$ cat src/rtl/ram_port_arbiter_if.sv
// rtl/ram_port_arbiter_if.sv - port C, port D and RAM-side signals of the data RAM arbiter
interface ram_port_arbiter_if #(
  parameter int AW = 8,
  parameter int DW = 8
);
  logic          c_req;
  logic          c_we;
  logic [AW-1:0] c_addr;
  logic [DW-1:0] c_wdat;
  logic [DW-1:0] c_rdat;
  logic          c_ack;

  logic          d_req;
  logic          d_we;
  logic [AW-1:0] d_addr;
  logic [DW-1:0] d_wdat;
  logic [DW-1:0] d_rdat;
  logic          d_ack;

  logic [AW-1:0] ram_addr;
  logic [DW-1:0] ram_wdat;
  logic [DW-1:0] ram_rdat;
  logic          ram_rd_;
  logic          ram_wr_;

  logic          busy;
  logic          owner;

  modport slave (
    input  c_req, c_we, c_addr, c_wdat,
    input  d_req, d_we, d_addr, d_wdat,
    input  ram_rdat,
    output c_rdat, c_ack, d_rdat, d_ack,
    output ram_addr, ram_wdat, ram_rd_, ram_wr_,
    output busy, owner
  );

  modport master (
    output c_req, c_we, c_addr, c_wdat,
    output d_req, d_we, d_addr, d_wdat,
    output ram_rdat,
    input  c_rdat, c_ack, d_rdat, d_ack,
    input  ram_addr, ram_wdat, ram_rd_, ram_wr_,
    input  busy, owner
  );
endinterface

$ cat src/rtl/ram_port_arbiter.sv
// rtl/ram_port_arbiter.sv - shares the single-port SNAIL data RAM between the core (C) and debug loader (D)
module ram_port_arbiter #(
  parameter int AW      = 8,
  parameter int DW      = 8,
  parameter int ACC_CYC = 1,
  parameter int FAIR    = 1
) (
  input logic               clk,
  input logic               rst,
  ram_port_arbiter_if.slave bus
);

  typedef enum logic [1:0] {
    IDLE  = 2'd0,
    GRANT = 2'd1,
    ACC   = 2'd2,
    DONE  = 2'd3
  } state_t;

  localparam int CW = (ACC_CYC > 1) ? $clog2(ACC_CYC) : 1;
  localparam logic [CW-1:0] ACC_LAST = CW'(ACC_CYC - 1);

  state_t        state;
  state_t        state_nxt;
  logic          pick;
  logic          acc_last;

  logic          sel_we;
  logic [AW-1:0] sel_addr;
  logic [DW-1:0] sel_wdat;

  logic [CW-1:0] acc_cnt;
  logic          lat_we;
  logic          owner_q;
  logic          busy_q;
  logic          c_ack_q;
  logic          d_ack_q;
  logic [DW-1:0] c_rdat_q;
  logic [DW-1:0] d_rdat_q;
  logic [AW-1:0] ram_addr_q;
  logic [DW-1:0] ram_wdat_q;
  logic          ram_rd_q;
  logic          ram_wr_q;

  always_ff @(posedge clk) begin
    if (rst) begin
      state <= IDLE;
    end else begin
      state <= state_nxt;
    end
  end

  // owner already points at the winner by the time GRANT selects its payload
  always_comb begin
    state_nxt = state;
    pick      = 1'b0;
    acc_last  = (acc_cnt == ACC_LAST);
    sel_we    = owner_q ? bus.d_we   : bus.c_we;
    sel_addr  = owner_q ? bus.d_addr : bus.c_addr;
    sel_wdat  = owner_q ? bus.d_wdat : bus.c_wdat;
    case (state)
      IDLE: begin
        if (bus.c_req && bus.d_req) begin
          pick      = (FAIR != 0) ? !owner_q : 1'b0;
          state_nxt = GRANT;
        end else if (bus.c_req) begin
          pick      = 1'b0;
          state_nxt = GRANT;
        end else if (bus.d_req) begin
          pick      = 1'b1;
          state_nxt = GRANT;
        end
      end
      GRANT: begin
        state_nxt = ACC;
      end
      ACC: begin
        if (acc_last) begin
          state_nxt = DONE;
        end
      end
      DONE: begin
        state_nxt = IDLE;
      end
      default: begin
        state_nxt = IDLE;
      end
    endcase
  end

  always_ff @(posedge clk) begin
    if (rst) begin
      acc_cnt    <= '0;
      lat_we     <= 1'b0;
      owner_q    <= 1'b1;
      busy_q     <= 1'b0;
      c_ack_q    <= 1'b0;
      d_ack_q    <= 1'b0;
      c_rdat_q   <= '0;
      d_rdat_q   <= '0;
      ram_addr_q <= '0;
      ram_wdat_q <= '0;
      ram_rd_q   <= 1'b1;
      ram_wr_q   <= 1'b1;
    end else begin
      c_ack_q <= 1'b0;
      d_ack_q <= 1'b0;
      busy_q  <= (state_nxt != IDLE);
      case (state)
        IDLE: begin
          if (state_nxt == GRANT) begin
            owner_q <= pick;
          end
        end
        GRANT: begin
          lat_we     <= sel_we;
          ram_addr_q <= sel_addr;
          ram_wdat_q <= sel_wdat;
          ram_rd_q   <= sel_we;
          ram_wr_q   <= !sel_we;
          acc_cnt    <= '0;
        end
        ACC: begin
          if (acc_last) begin
            ram_rd_q <= 1'b1;
            ram_wr_q <= 1'b1;
            // read data is sampled while the strobe is still low
            if (!lat_we) begin
              if (owner_q) begin
                d_rdat_q <= bus.ram_rdat;
              end else begin
                c_rdat_q <= bus.ram_rdat;
              end
            end
            if (owner_q) begin
              d_ack_q <= 1'b1;
            end else begin
              c_ack_q <= 1'b1;
            end
          end else begin
            acc_cnt <= acc_cnt + CW'(1);
          end
        end
        default: begin
        end
      endcase
    end
  end

  assign bus.c_rdat   = c_rdat_q;
  assign bus.c_ack    = c_ack_q;
  assign bus.d_rdat   = d_rdat_q;
  assign bus.d_ack    = d_ack_q;
  assign bus.ram_addr = ram_addr_q;
  assign bus.ram_wdat = ram_wdat_q;
  assign bus.ram_rd_  = ram_rd_q;
  assign bus.ram_wr_  = ram_wr_q;
  assign bus.busy     = busy_q;
  assign bus.owner    = owner_q;

endmodule

$ cat src/flat_wrapper.sv
// flat-port wrapper written by rule: the top's interface ports become plain ports
module ram_port_arbiter_flat 
#(
  parameter int AW      = 8,
  parameter int DW      = 8,
  parameter int ACC_CYC = 1,
  parameter int FAIR    = 1
)
  (clk, rst, bus_c_req, bus_c_we, bus_c_addr, bus_c_wdat, bus_d_req, bus_d_we, bus_d_addr, bus_d_wdat, bus_ram_rdat, bus_c_rdat, bus_c_ack, bus_d_rdat, bus_d_ack, bus_ram_addr, bus_ram_wdat, bus_ram_rd_, bus_ram_wr_, bus_busy, bus_owner);
  ram_port_arbiter_if #(.AW(AW), .DW(DW)) bus_i ();
  input logic clk;
  input logic rst;
  input wire logic [$bits(bus_i.c_req)-1:0] bus_c_req;
  input wire logic [$bits(bus_i.c_we)-1:0] bus_c_we;
  input wire logic [$bits(bus_i.c_addr)-1:0] bus_c_addr;
  input wire logic [$bits(bus_i.c_wdat)-1:0] bus_c_wdat;
  input wire logic [$bits(bus_i.d_req)-1:0] bus_d_req;
  input wire logic [$bits(bus_i.d_we)-1:0] bus_d_we;
  input wire logic [$bits(bus_i.d_addr)-1:0] bus_d_addr;
  input wire logic [$bits(bus_i.d_wdat)-1:0] bus_d_wdat;
  input wire logic [$bits(bus_i.ram_rdat)-1:0] bus_ram_rdat;
  output wire logic [$bits(bus_i.c_rdat)-1:0] bus_c_rdat;
  output wire logic [$bits(bus_i.c_ack)-1:0] bus_c_ack;
  output wire logic [$bits(bus_i.d_rdat)-1:0] bus_d_rdat;
  output wire logic [$bits(bus_i.d_ack)-1:0] bus_d_ack;
  output wire logic [$bits(bus_i.ram_addr)-1:0] bus_ram_addr;
  output wire logic [$bits(bus_i.ram_wdat)-1:0] bus_ram_wdat;
  output wire logic [$bits(bus_i.ram_rd_)-1:0] bus_ram_rd_;
  output wire logic [$bits(bus_i.ram_wr_)-1:0] bus_ram_wr_;
  output wire logic [$bits(bus_i.busy)-1:0] bus_busy;
  output wire logic [$bits(bus_i.owner)-1:0] bus_owner;
  assign bus_i.c_req = bus_c_req;
  assign bus_i.c_we = bus_c_we;
  assign bus_i.c_addr = bus_c_addr;
  assign bus_i.c_wdat = bus_c_wdat;
  assign bus_i.d_req = bus_d_req;
  assign bus_i.d_we = bus_d_we;
  assign bus_i.d_addr = bus_d_addr;
  assign bus_i.d_wdat = bus_d_wdat;
  assign bus_i.ram_rdat = bus_ram_rdat;
  assign bus_c_rdat = bus_i.c_rdat;
  assign bus_c_ack = bus_i.c_ack;
  assign bus_d_rdat = bus_i.d_rdat;
  assign bus_d_ack = bus_i.d_ack;
  assign bus_ram_addr = bus_i.ram_addr;
  assign bus_ram_wdat = bus_i.ram_wdat;
  assign bus_ram_rd_ = bus_i.ram_rd_;
  assign bus_ram_wr_ = bus_i.ram_wr_;
  assign bus_busy = bus_i.busy;
  assign bus_owner = bus_i.owner;
  ram_port_arbiter #(.AW(AW), .DW(DW), .ACC_CYC(ACC_CYC), .FAIR(FAIR)) u_core (.clk(clk), .rst(rst), .bus(bus_i));
endmodule
$ cat config.mk
export PLATFORM = asap7
export DESIGN_NAME = ram_port_arbiter_flat
export DESIGN_NICKNAME = d
export VERILOG_FILES = /design/src/rtl/ram_port_arbiter_if.sv /design/src/rtl/ram_port_arbiter.sv /design/src/flat_wrapper.sv
export SDC_FILE = /design/constraint.sdc
export NUM_CORES = 1
export LEC_CHECK = 0
export CORE_UTILIZATION = 60
export CORNER = WC
export CTS_BUF_LIST = BUFx4_ASAP7_75t_R BUFx8_ASAP7_75t_R
export DETAILED_ROUTE_END_ITERATION = 12
export DONT_BUFFER_PORTS = 1
export PLACE_DENSITY = 0.82
export SYNTH_ARGS = -nofsm -noshare
export SYNTH_HDL_FRONTEND = slang
export SYNTH_SLANG_ARGS = --single-unit
$ cat constraint.sdc
# times in ps, capacitances in fF
create_clock -name clk -period 800 [get_ports clk]
set_input_delay 200 -clock clk [delete_from_list [all_inputs] [get_ports clk]]
set_output_delay 200 -clock clk [all_outputs]
set_load 1 [all_outputs]
$ cat asap7_excerpts/config.mk
# From asap7/config.mk (excerpt)
# The design's config.mk overrides what is set with ?=.
export DONT_USE_CELLS          = *x1p*_ASAP7* *xp*_ASAP7*
export DONT_USE_CELLS          += SDF* ICG*
export IO_PLACER_H             ?= M4
export IO_PLACER_V             ?= M5
export MIN_ROUTING_LAYER       ?= M2
export MIN_CLK_ROUTING_LAYER   ?= M4
export MAX_ROUTING_LAYER       ?= M7
$ cat asap7_excerpts/tech.lef
# From asap7/lef/asap7_tech_1x_201209.lef (excerpt)
LAYER M2
  TYPE ROUTING ;
  DIRECTION HORIZONTAL ;
  WIDTH 0.018 ;
  PITCH 0.045 0.036 ;
END M2
LAYER M3
  TYPE ROUTING ;
  DIRECTION VERTICAL ;
  PITCH 0.036 ;
  WIDTH 0.018 ;
END M3
LAYER M4
  TYPE ROUTING ;
  DIRECTION HORIZONTAL ;
  PITCH 0.048 ;
  WIDTH 0.024 ;
END M4
LAYER M5
  TYPE ROUTING ;
  DIRECTION VERTICAL ;
  PITCH 0.048 ;
  WIDTH 0.024 ;
END M5
LAYER M6
  TYPE ROUTING ;
  DIRECTION HORIZONTAL ;
  PITCH 0.064 ;
  WIDTH 0.032 ;
END M6
LAYER M7
  TYPE ROUTING ;
  DIRECTION VERTICAL ;
  PITCH 0.064 ;
  WIDTH 0.032 ;
  TYPE ROUTING ;
  DIRECTION VERTICAL ;
END M7
# From asap7/lef/asap7sc7p5t_28_R_1x_220121a.lef (excerpt)
SITE asap7sc7p5t
  CLASS CORE ;
  SIZE 0.054 BY 0.270 ;
END asap7sc7p5t
$ cat asap7_excerpts/setRC.tcl
# From asap7/setRC.tcl (excerpt)
# Resistance in kohm and capacitance in fF, per um of wire. Final timing uses extracted values instead.
set_layer_rc -layer M2 -resistance 4.62311E-02 -capacitance 1.84542E-01
set_layer_rc -layer M3 -resistance 3.63251E-02 -capacitance 1.53955E-01
set_layer_rc -layer M4 -resistance 2.03083E-02 -capacitance 1.89434E-01
set_layer_rc -layer M5 -resistance 1.93005E-02 -capacitance 1.71593E-01
set_layer_rc -layer M6 -resistance 1.18619E-02 -capacitance 1.76146E-01
set_layer_rc -layer M7 -resistance 1.25311E-02 -capacitance 1.47030E-01
set_wire_rc -signal -resistance 3.23151E-02 -capacitance 1.73323E-01
set_wire_rc -clock -resistance 5.13971E-02 -capacitance 1.44549E-01
$ cat asap7_excerpts/cells.lib
/* An excerpt, not the whole library; the values are those that the flow read. Cells: for some kinds
   of gate, the type with the most instances after synthesis. It also covers part of the worst setup
   path after synthesis. Some of that path's arcs have their delay table, in full. Further tables
   are examples, with their first few index points only. All files have the units and conditions of
   the first. Everything else is left out. */
/* asap7/lib/NLDM/asap7sc7p5t_AO_RVT_SS_nldm_211120.lib.gz */
library (asap7sc7p5t_AO_RVT_SS_nldm_211120) {
  delay_model : table_lookup;
  capacitive_load_unit (1,ff);
  leakage_power_unit : "1pW";
  time_unit : "1ps";
  voltage_unit : "1V";
  nom_temperature : 100;
  nom_voltage : 0.63;
  operating_conditions (PVT_0P63V_100C) {
    process : 1;
    temperature : 100;
    voltage : 0.63;
  }
  cell (AO21x1_ASAP7_75t_R) {
    area : 0.08748;
    leakage_power () {
      value : 1595.57;
    }
    pin (Y) {
      direction : output;
      function : "(A1 * A2) + (B)";
    }
    pin (A1) {
      direction : input;
      capacitance : 0.514506;
    }
    pin (A2) {
      direction : input;
      capacitance : 0.528252;
    }
    pin (B) {
      direction : input;
      capacitance : 0.529141;
    }
  }
}
/* asap7/lib/NLDM/asap7sc7p5t_INVBUF_RVT_SS_nldm_220122.lib.gz */
library (asap7sc7p5t_INVBUF_RVT_SS_nldm_211120) {
  lu_table_template (delay_template_7x7_x1) {
    variable_1 : input_net_transition;
    variable_2 : total_output_net_capacitance;
  }
  cell (BUFx3_ASAP7_75t_R) {
    area : 0.08748;
    pin (Y) {
      direction : output;
      function : "A";
      timing () {
        related_pin : "A";
        timing_sense : positive_unate;
        timing_type : combinational;
        cell_rise (delay_template_7x7_x1) {
          index_1 ("5, 10, 20, 40, 80, 160, 320");
          index_2 ("1.44, 2.88, 5.76, 11.52, 23.04, 46.08, 92.16");
          values ( \
            "21.6123, 25.3873, 32.0785, 44.7256, 69.5331, 118.873, 217.384", \
            "23.3848, 27.1437, 33.8478, 46.5008, 71.3093, 120.657, 219.173", \
            "27.1431, 30.8771, 37.5719, 50.2205, 75.0318, 124.384, 222.905", \
            "33.8486, 37.6256, 44.2903, 56.9299, 81.7746, 131.14, 229.669", \
            "43.5504, 47.4832, 54.324, 67.0602, 91.8163, 141.166, 239.709", \
            "57.0291, 61.3566, 68.4197, 81.1013, 105.991, 155.123, 253.688", \
            "75.1665, 80.082, 87.7301, 100.672, 125.284, 174.562, 273.628" \
          );
        }
      }
    }
    pin (A) {
      direction : input;
      capacitance : 0.587707;
    }
  }
  cell (INVx1_ASAP7_75t_R) {
    area : 0.04374;
    leakage_power () {
      value : 707.158;
    }
    pin (Y) {
      direction : output;
      function : "!A";
    }
    pin (A) {
      direction : input;
      capacitance : 0.578766;
    }
  }
}
/* asap7/lib/NLDM/asap7sc7p5t_OA_RVT_SS_nldm_211120.lib.gz */
library (asap7sc7p5t_OA_RVT_SS_nldm_211120) {
  cell (OA211x2_ASAP7_75t_R) {
    area : 0.11664;
    leakage_power () {
      value : 2244.72;
    }
    pin (Y) {
      direction : output;
      function : "(A1 * B * C) + (A2 * B * C)";
    }
    pin (A1) {
      direction : input;
      capacitance : 0.452518;
    }
    pin (A2) {
      direction : input;
      capacitance : 0.481403;
    }
    pin (B) {
      direction : input;
      capacitance : 0.364942;
    }
    pin (C) {
      direction : input;
      capacitance : 0.375156;
    }
  }
}
/* asap7/lib/NLDM/asap7sc7p5t_SEQ_RVT_SS_nldm_220123.lib */
library (asap7sc7p5t_SEQ_RVT_SS_nldm_220123) {
  lu_table_template (delay_template_7x7) {
    variable_1 : input_net_transition;
    variable_2 : total_output_net_capacitance;
  }
  power_lut_template (passive_power_template_7x1) {
    variable_1 : input_transition_time;
  }
  cell (DFFHQNx1_ASAP7_75t_R) {
    area : 0.2916;
    leakage_power () {
      value : 3148.24;
    }
    pin (QN) {
      direction : output;
      function : "IQN";
      timing () {
        related_pin : "CLK";
        timing_sense : non_unate;
        timing_type : rising_edge;
        cell_fall (delay_template_7x7) {
          index_1 ("5, 10, 20, 40, 80, 160, 320");
          index_2 ("0.72, 1.44, 2.88, 5.76, 11.52, 23.04, 46.08");
          values ( \
            "68.9433, 77.2515, 90.3294, 109.369, 140.568, 197.644, 309.42", \
            "70.7562, 79.0601, 92.1511, 111.196, 142.39, 199.458, 311.233", \
            "74.375, 82.6789, 95.7604, 114.813, 145.952, 203.077, 314.854", \
            "81.2066, 89.5065, 102.591, 121.647, 152.842, 209.916, 321.694", \
            "91.8459, 100.137, 113.216, 132.27, 163.476, 220.554, 332.333", \
            "106.723, 115.02, 128.135, 147.19, 178.431, 235.508, 347.295", \
            "127.73, 135.986, 149.019, 168.13, 199.333, 256.593, 368.331" \
          );
        }
      }
    }
    pin (CLK) {
      direction : input;
      capacitance : 0.446638;
      internal_power () {
        when : "(!D * !QN)";
        fall_power (passive_power_template_7x1) {
          index_1 ("5, 10, 20");
          values ( \
            "0.451302, 0.449199, 0.445102" \
          );
        }
      }
    }
    pin (D) {
      direction : input;
      capacitance : 0.524726;
    }
    ff (IQN,IQNN) {
      clocked_on : "CLK";
      next_state : "!D";
    }
  }
}
# ---- Use of the excerpt's cells after synthesis
# cell n total_area_um2
set synth_cell_usage {}
lappend synth_cell_usage {INVx1 49 2.143}
lappend synth_cell_usage {DFFHQNx1 41 11.956}
lappend synth_cell_usage {AO21x1 34 2.974}
lappend synth_cell_usage {OA211x2 27 3.149}
lappend synth_cell_usage {BUFx3 12 1.050}
lappend synth_cell_usage {{other types (18)} 95 9.885}
lappend synth_cell_usage {total 258 31.157}

# ---- Worst setup path after synthesis, arc by arc
# OpenSTA, ideal clock, no wires.
dict set report synth_path_start {
  kind {register -> output}
  launch_clock_arrival_ps 0.0
}
# cell arc edge_in_out input_slew_ps fanout load_cap_fF cell_delay_ps
set synth_path_arcs {}
lappend synth_path_arcs {DFFHQNx1 {CLK -> QN} {rise -> fall} 0.0 9 4.20 97.2}
lappend synth_path_arcs {INVx1 {A -> Y} {fall -> rise} 67.1 5 2.61 43.4}
lappend synth_path_arcs {BUFx3 {A -> Y} {rise -> rise} 53.4 10 6.53 49.3}
dict set report synth_path_end {
  arrival_time_ps 189.9
  t_required_ps 600.0
  slack_ps 410.1
}

==> results.sh <==
export IMPL_synth_top_area_share=0.3837
export IMPL_postCtsResizedCells=0
export IMPL_grt_pass1_vias=1879
export IMPL_cts_hold_buffers=0
export IMPL_dp_hpwl_um=405.8
export IMPL_drc_errors=0
export IMPL_viasPerCell=7.175
export IMPL_rsz0062_at_grt="false"
export IMPL_cp_arrival_ps=436
export IMPL_antenna_cells=0
export IMPL_status="completed"
export IMPL_ys_seq_elements=41
export IMPL_dr_wl_m3_um=231
export IMPL_avgRoutedWirePerCell_um=2.000
export IMPL_ys_seq_area_frac=0.3837
export IMPL_hp_class="register to register"
export IMPL_syn_area_per_cell_um2=0.1208
export IMPL_gr_total_overflow=0
export IMPL_syn_inst=258
export IMPL_wl_m2_um=194
export IMPL_die_x_um=9.206
export IMPL_gp_congestion=0.5072
export IMPL_fill_cells=274
export IMPL_slew_violations=0
export IMPL_die_area_um2=84.75
export IMPL_portBuffers=0
export IMPL_slew_headroom=0.1822
export IMPL_tns_ps=0
export IMPL_drt_initial_drc_count=72
export IMPL_vias=1966
export IMPL_grt_first_pass_wirelength_um=870
export IMPL_grt_start_max_net_pins=37
export IMPL_worstPathRequired_ps=600
export IMPL_wl_m4_um=58
export IMPL_nets=267
export IMPL_cts_sinks=41
export IMPL_criticalPathCategory="register to output pin"
export IMPL_end_kind="output pin"
export IMPL_drtPass1Iterations=2
export IMPL_peakVddDrop_v=0.0007586
export IMPL_power_leakage_nw=330.0
export IMPL_period_minus_slack_ps=635.8
export IMPL_setup_viol=0
export IMPL_max_freq_mhz=1573
export IMPL_core_region_area_um2=50.04
export IMPL_insertion_delay_ps=81
export IMPL_die_y_um=9.206
export IMPL_antenna_left=0
export IMPL_synthToLayoutAreaGrowth_pct=-5.754
export IMPL_cts_buffers=5
export IMPL_clkTransAtPathRegs_ps=38
export IMPL_drive_above_1_share=0.2703
export IMPL_hold_violations=0
export IMPL_syn_nets=304
export IMPL_fin_worst_skew_ps=5.263
export IMPL_routed_wl_um=548
export IMPL_synth_area_um2=31.16
export IMPL_cts_buffer_depth=2
export IMPL_cp_start_kind="register"
export IMPL_pin_count=84
export IMPL_cts_htree_levels=2
export IMPL_ys_warn_count=1
export IMPL_critical_path_max_fanout=36
export IMPL_rows=26
export IMPL_synth_top_cells_by_area="DFFHQNx1 38%, OA211x2 10%, AO21x1 9.5%"
export IMPL_synth_cell_types=23
export IMPL_cts_setup_buffers=0
export IMPL_track_usage=0.08028
export IMPL_final_core_util=0.5868
export IMPL_clockRootBuffer="BUFx4"
export IMPL_period_share=0.7948
export IMPL_power_density_nw_per_um2=3597
export IMPL_synth_top_cell_by_area="DFFHQNx1"
export IMPL_start_util=0.6227
export IMPL_maxCapViolations=0
export IMPL_cts_tree="done"
export IMPL_tightest_slew_ps=261.7
## Yosys cell counts, drive strengths merged
| library cell | count |
|---|---|
| OR2 | 2 |
| INV | 51 |
| AND3 | 3 |
| AOI211 | 8 |
| AND4 | 3 |
| NAND2 | 1 |
| BUF | 46 |
| XNOR2 | 1 |
| AND2 | 17 |
| NOR2 | 2 |
| DFFHQN | 41 |
| OR5 | 8 |
| AND5 | 8 |
| OR4 | 2 |
| AOI22 | 1 |
| AO21 | 34 |
| AOI21 | 2 |
| OA211 | 27 |
| OAI21 | 1 |
## cells in the final DEF, fill, tap and decap left out, drive strengths merged
cell type | netlist | routed
AND2 | 17 | 17
AND3 | 3 | 3
AND4 | 3 | 3
AND5 | 8 | 8
AO21 | 34 | 34
AOI21 | 2 | 2
AOI211 | 8 | 8
AOI22 | 1 | 1
BUF | 46 | 7
DFFHQN | 41 | 41
INV | 51 | 54
NAND2 | 1 | 1
NOR2 | 2 | 2
OA211 | 27 | 27
OAI21 | 1 | 1
OR2 | 2 | 2
OR4 | 2 | 2
OR5 | 8 | 8
XNOR2 | 1 | 1
## layer usage
metal	GRT usage	vias up	part of all wire
M7	0	-	0
M6	0	0	0
M5	0.05862	0	0.12
M4	0.03614	62	0.11
M3	0.1412	147	0.42
M2	0.1626	985	0.35
M1	-	772	-
## cell type report
cell class | count | area [um^2] | share of cell area
timing repair buffer | 2 | 0.1458 | 0.004965
tap | 52 | 1.516 | 0.05164
clock buffer | 5 | 0.5103 | 0.01738
multi-input combinational | 120 | 12.74 | 0.4340
inverter | 51 | 2.274 | 0.07746
clock inverter | 3 | 0.2041 | 0.006951
sequential | 41 | 11.97 | 0.4076
## stage by stage
step	worst slack [ps]	hold WS [ps]	cell area [um^2]	total power, mW	cells
detailed placement	262.1	84.89	28.65	0.08222	266
finish	164.2	84.51	29.36	0.1056	274
global placement	268.9	85.00	28.65	0.08199	266
CTS	168.4	85.62	29.36	0.1062	274
global route	145.2	87.59	29.36	0.1089	274
floorplan	410.1	82.88	31.16	0.08673	258
## cell families after synthesis
kind of cell,share of synthesized area
buffers and inverters,0.2073
AOI/OAI and AO/OA,0.2574
and+or+nand+nor,0.1465
DFF,0.3837
xor gates and xnor gates,0.005147
## state kept, by name, summed over array words and instances (netlist names)
signal / cells
u_core.bus.c_rdat: 8
u_core.bus.d_rdat: 8
u_core.bus.ram_addr: 8
u_core.bus.ram_wdat: 8
u_core.state: 2
u_core.bus.busy: 1
u_core.bus.c_ack: 1
u_core.bus.d_ack: 1
u_core.bus.owner: 1
u_core.bus.ram_rd_: 1
u_core.bus.ram_wr_: 1
u_core.lat_we: 1
## report_power, final
| part | switching [mW] | internal [mW] | leakage [nW] |
|---|---|---|---|
| combinational | 0.0111 | 0.0110 | 207 |
| sequential | 0.00327 | 0.0544 | 112 |
| clock | 0.0155 | 0.00994 | 11.1 |
| total | 0.0299 | 0.0754 | 330 |
## critical path, cell delays in order, from the launching register on
cell and delay, ps:
DFFHQNx1 78, BUFx2 92, INVx1 98, BUFx2 78
## worst paths after layout
path	startpoint	endpoint	slack, ps	cells past startpoint
worst max-delay path	u_core.bus.owner	bus_owner	164	3
worst min-delay path	u_core.bus.c_rdat[1]	u_core.bus.c_rdat[1]	85	1
worst max register to register	u_core.bus.owner	u_core.lat_we	341	5
worst min register to register	u_core.bus.c_rdat[1]	u_core.bus.c_rdat[1]	85	1
Note: power is estimated with default switching activity, not from simulation.
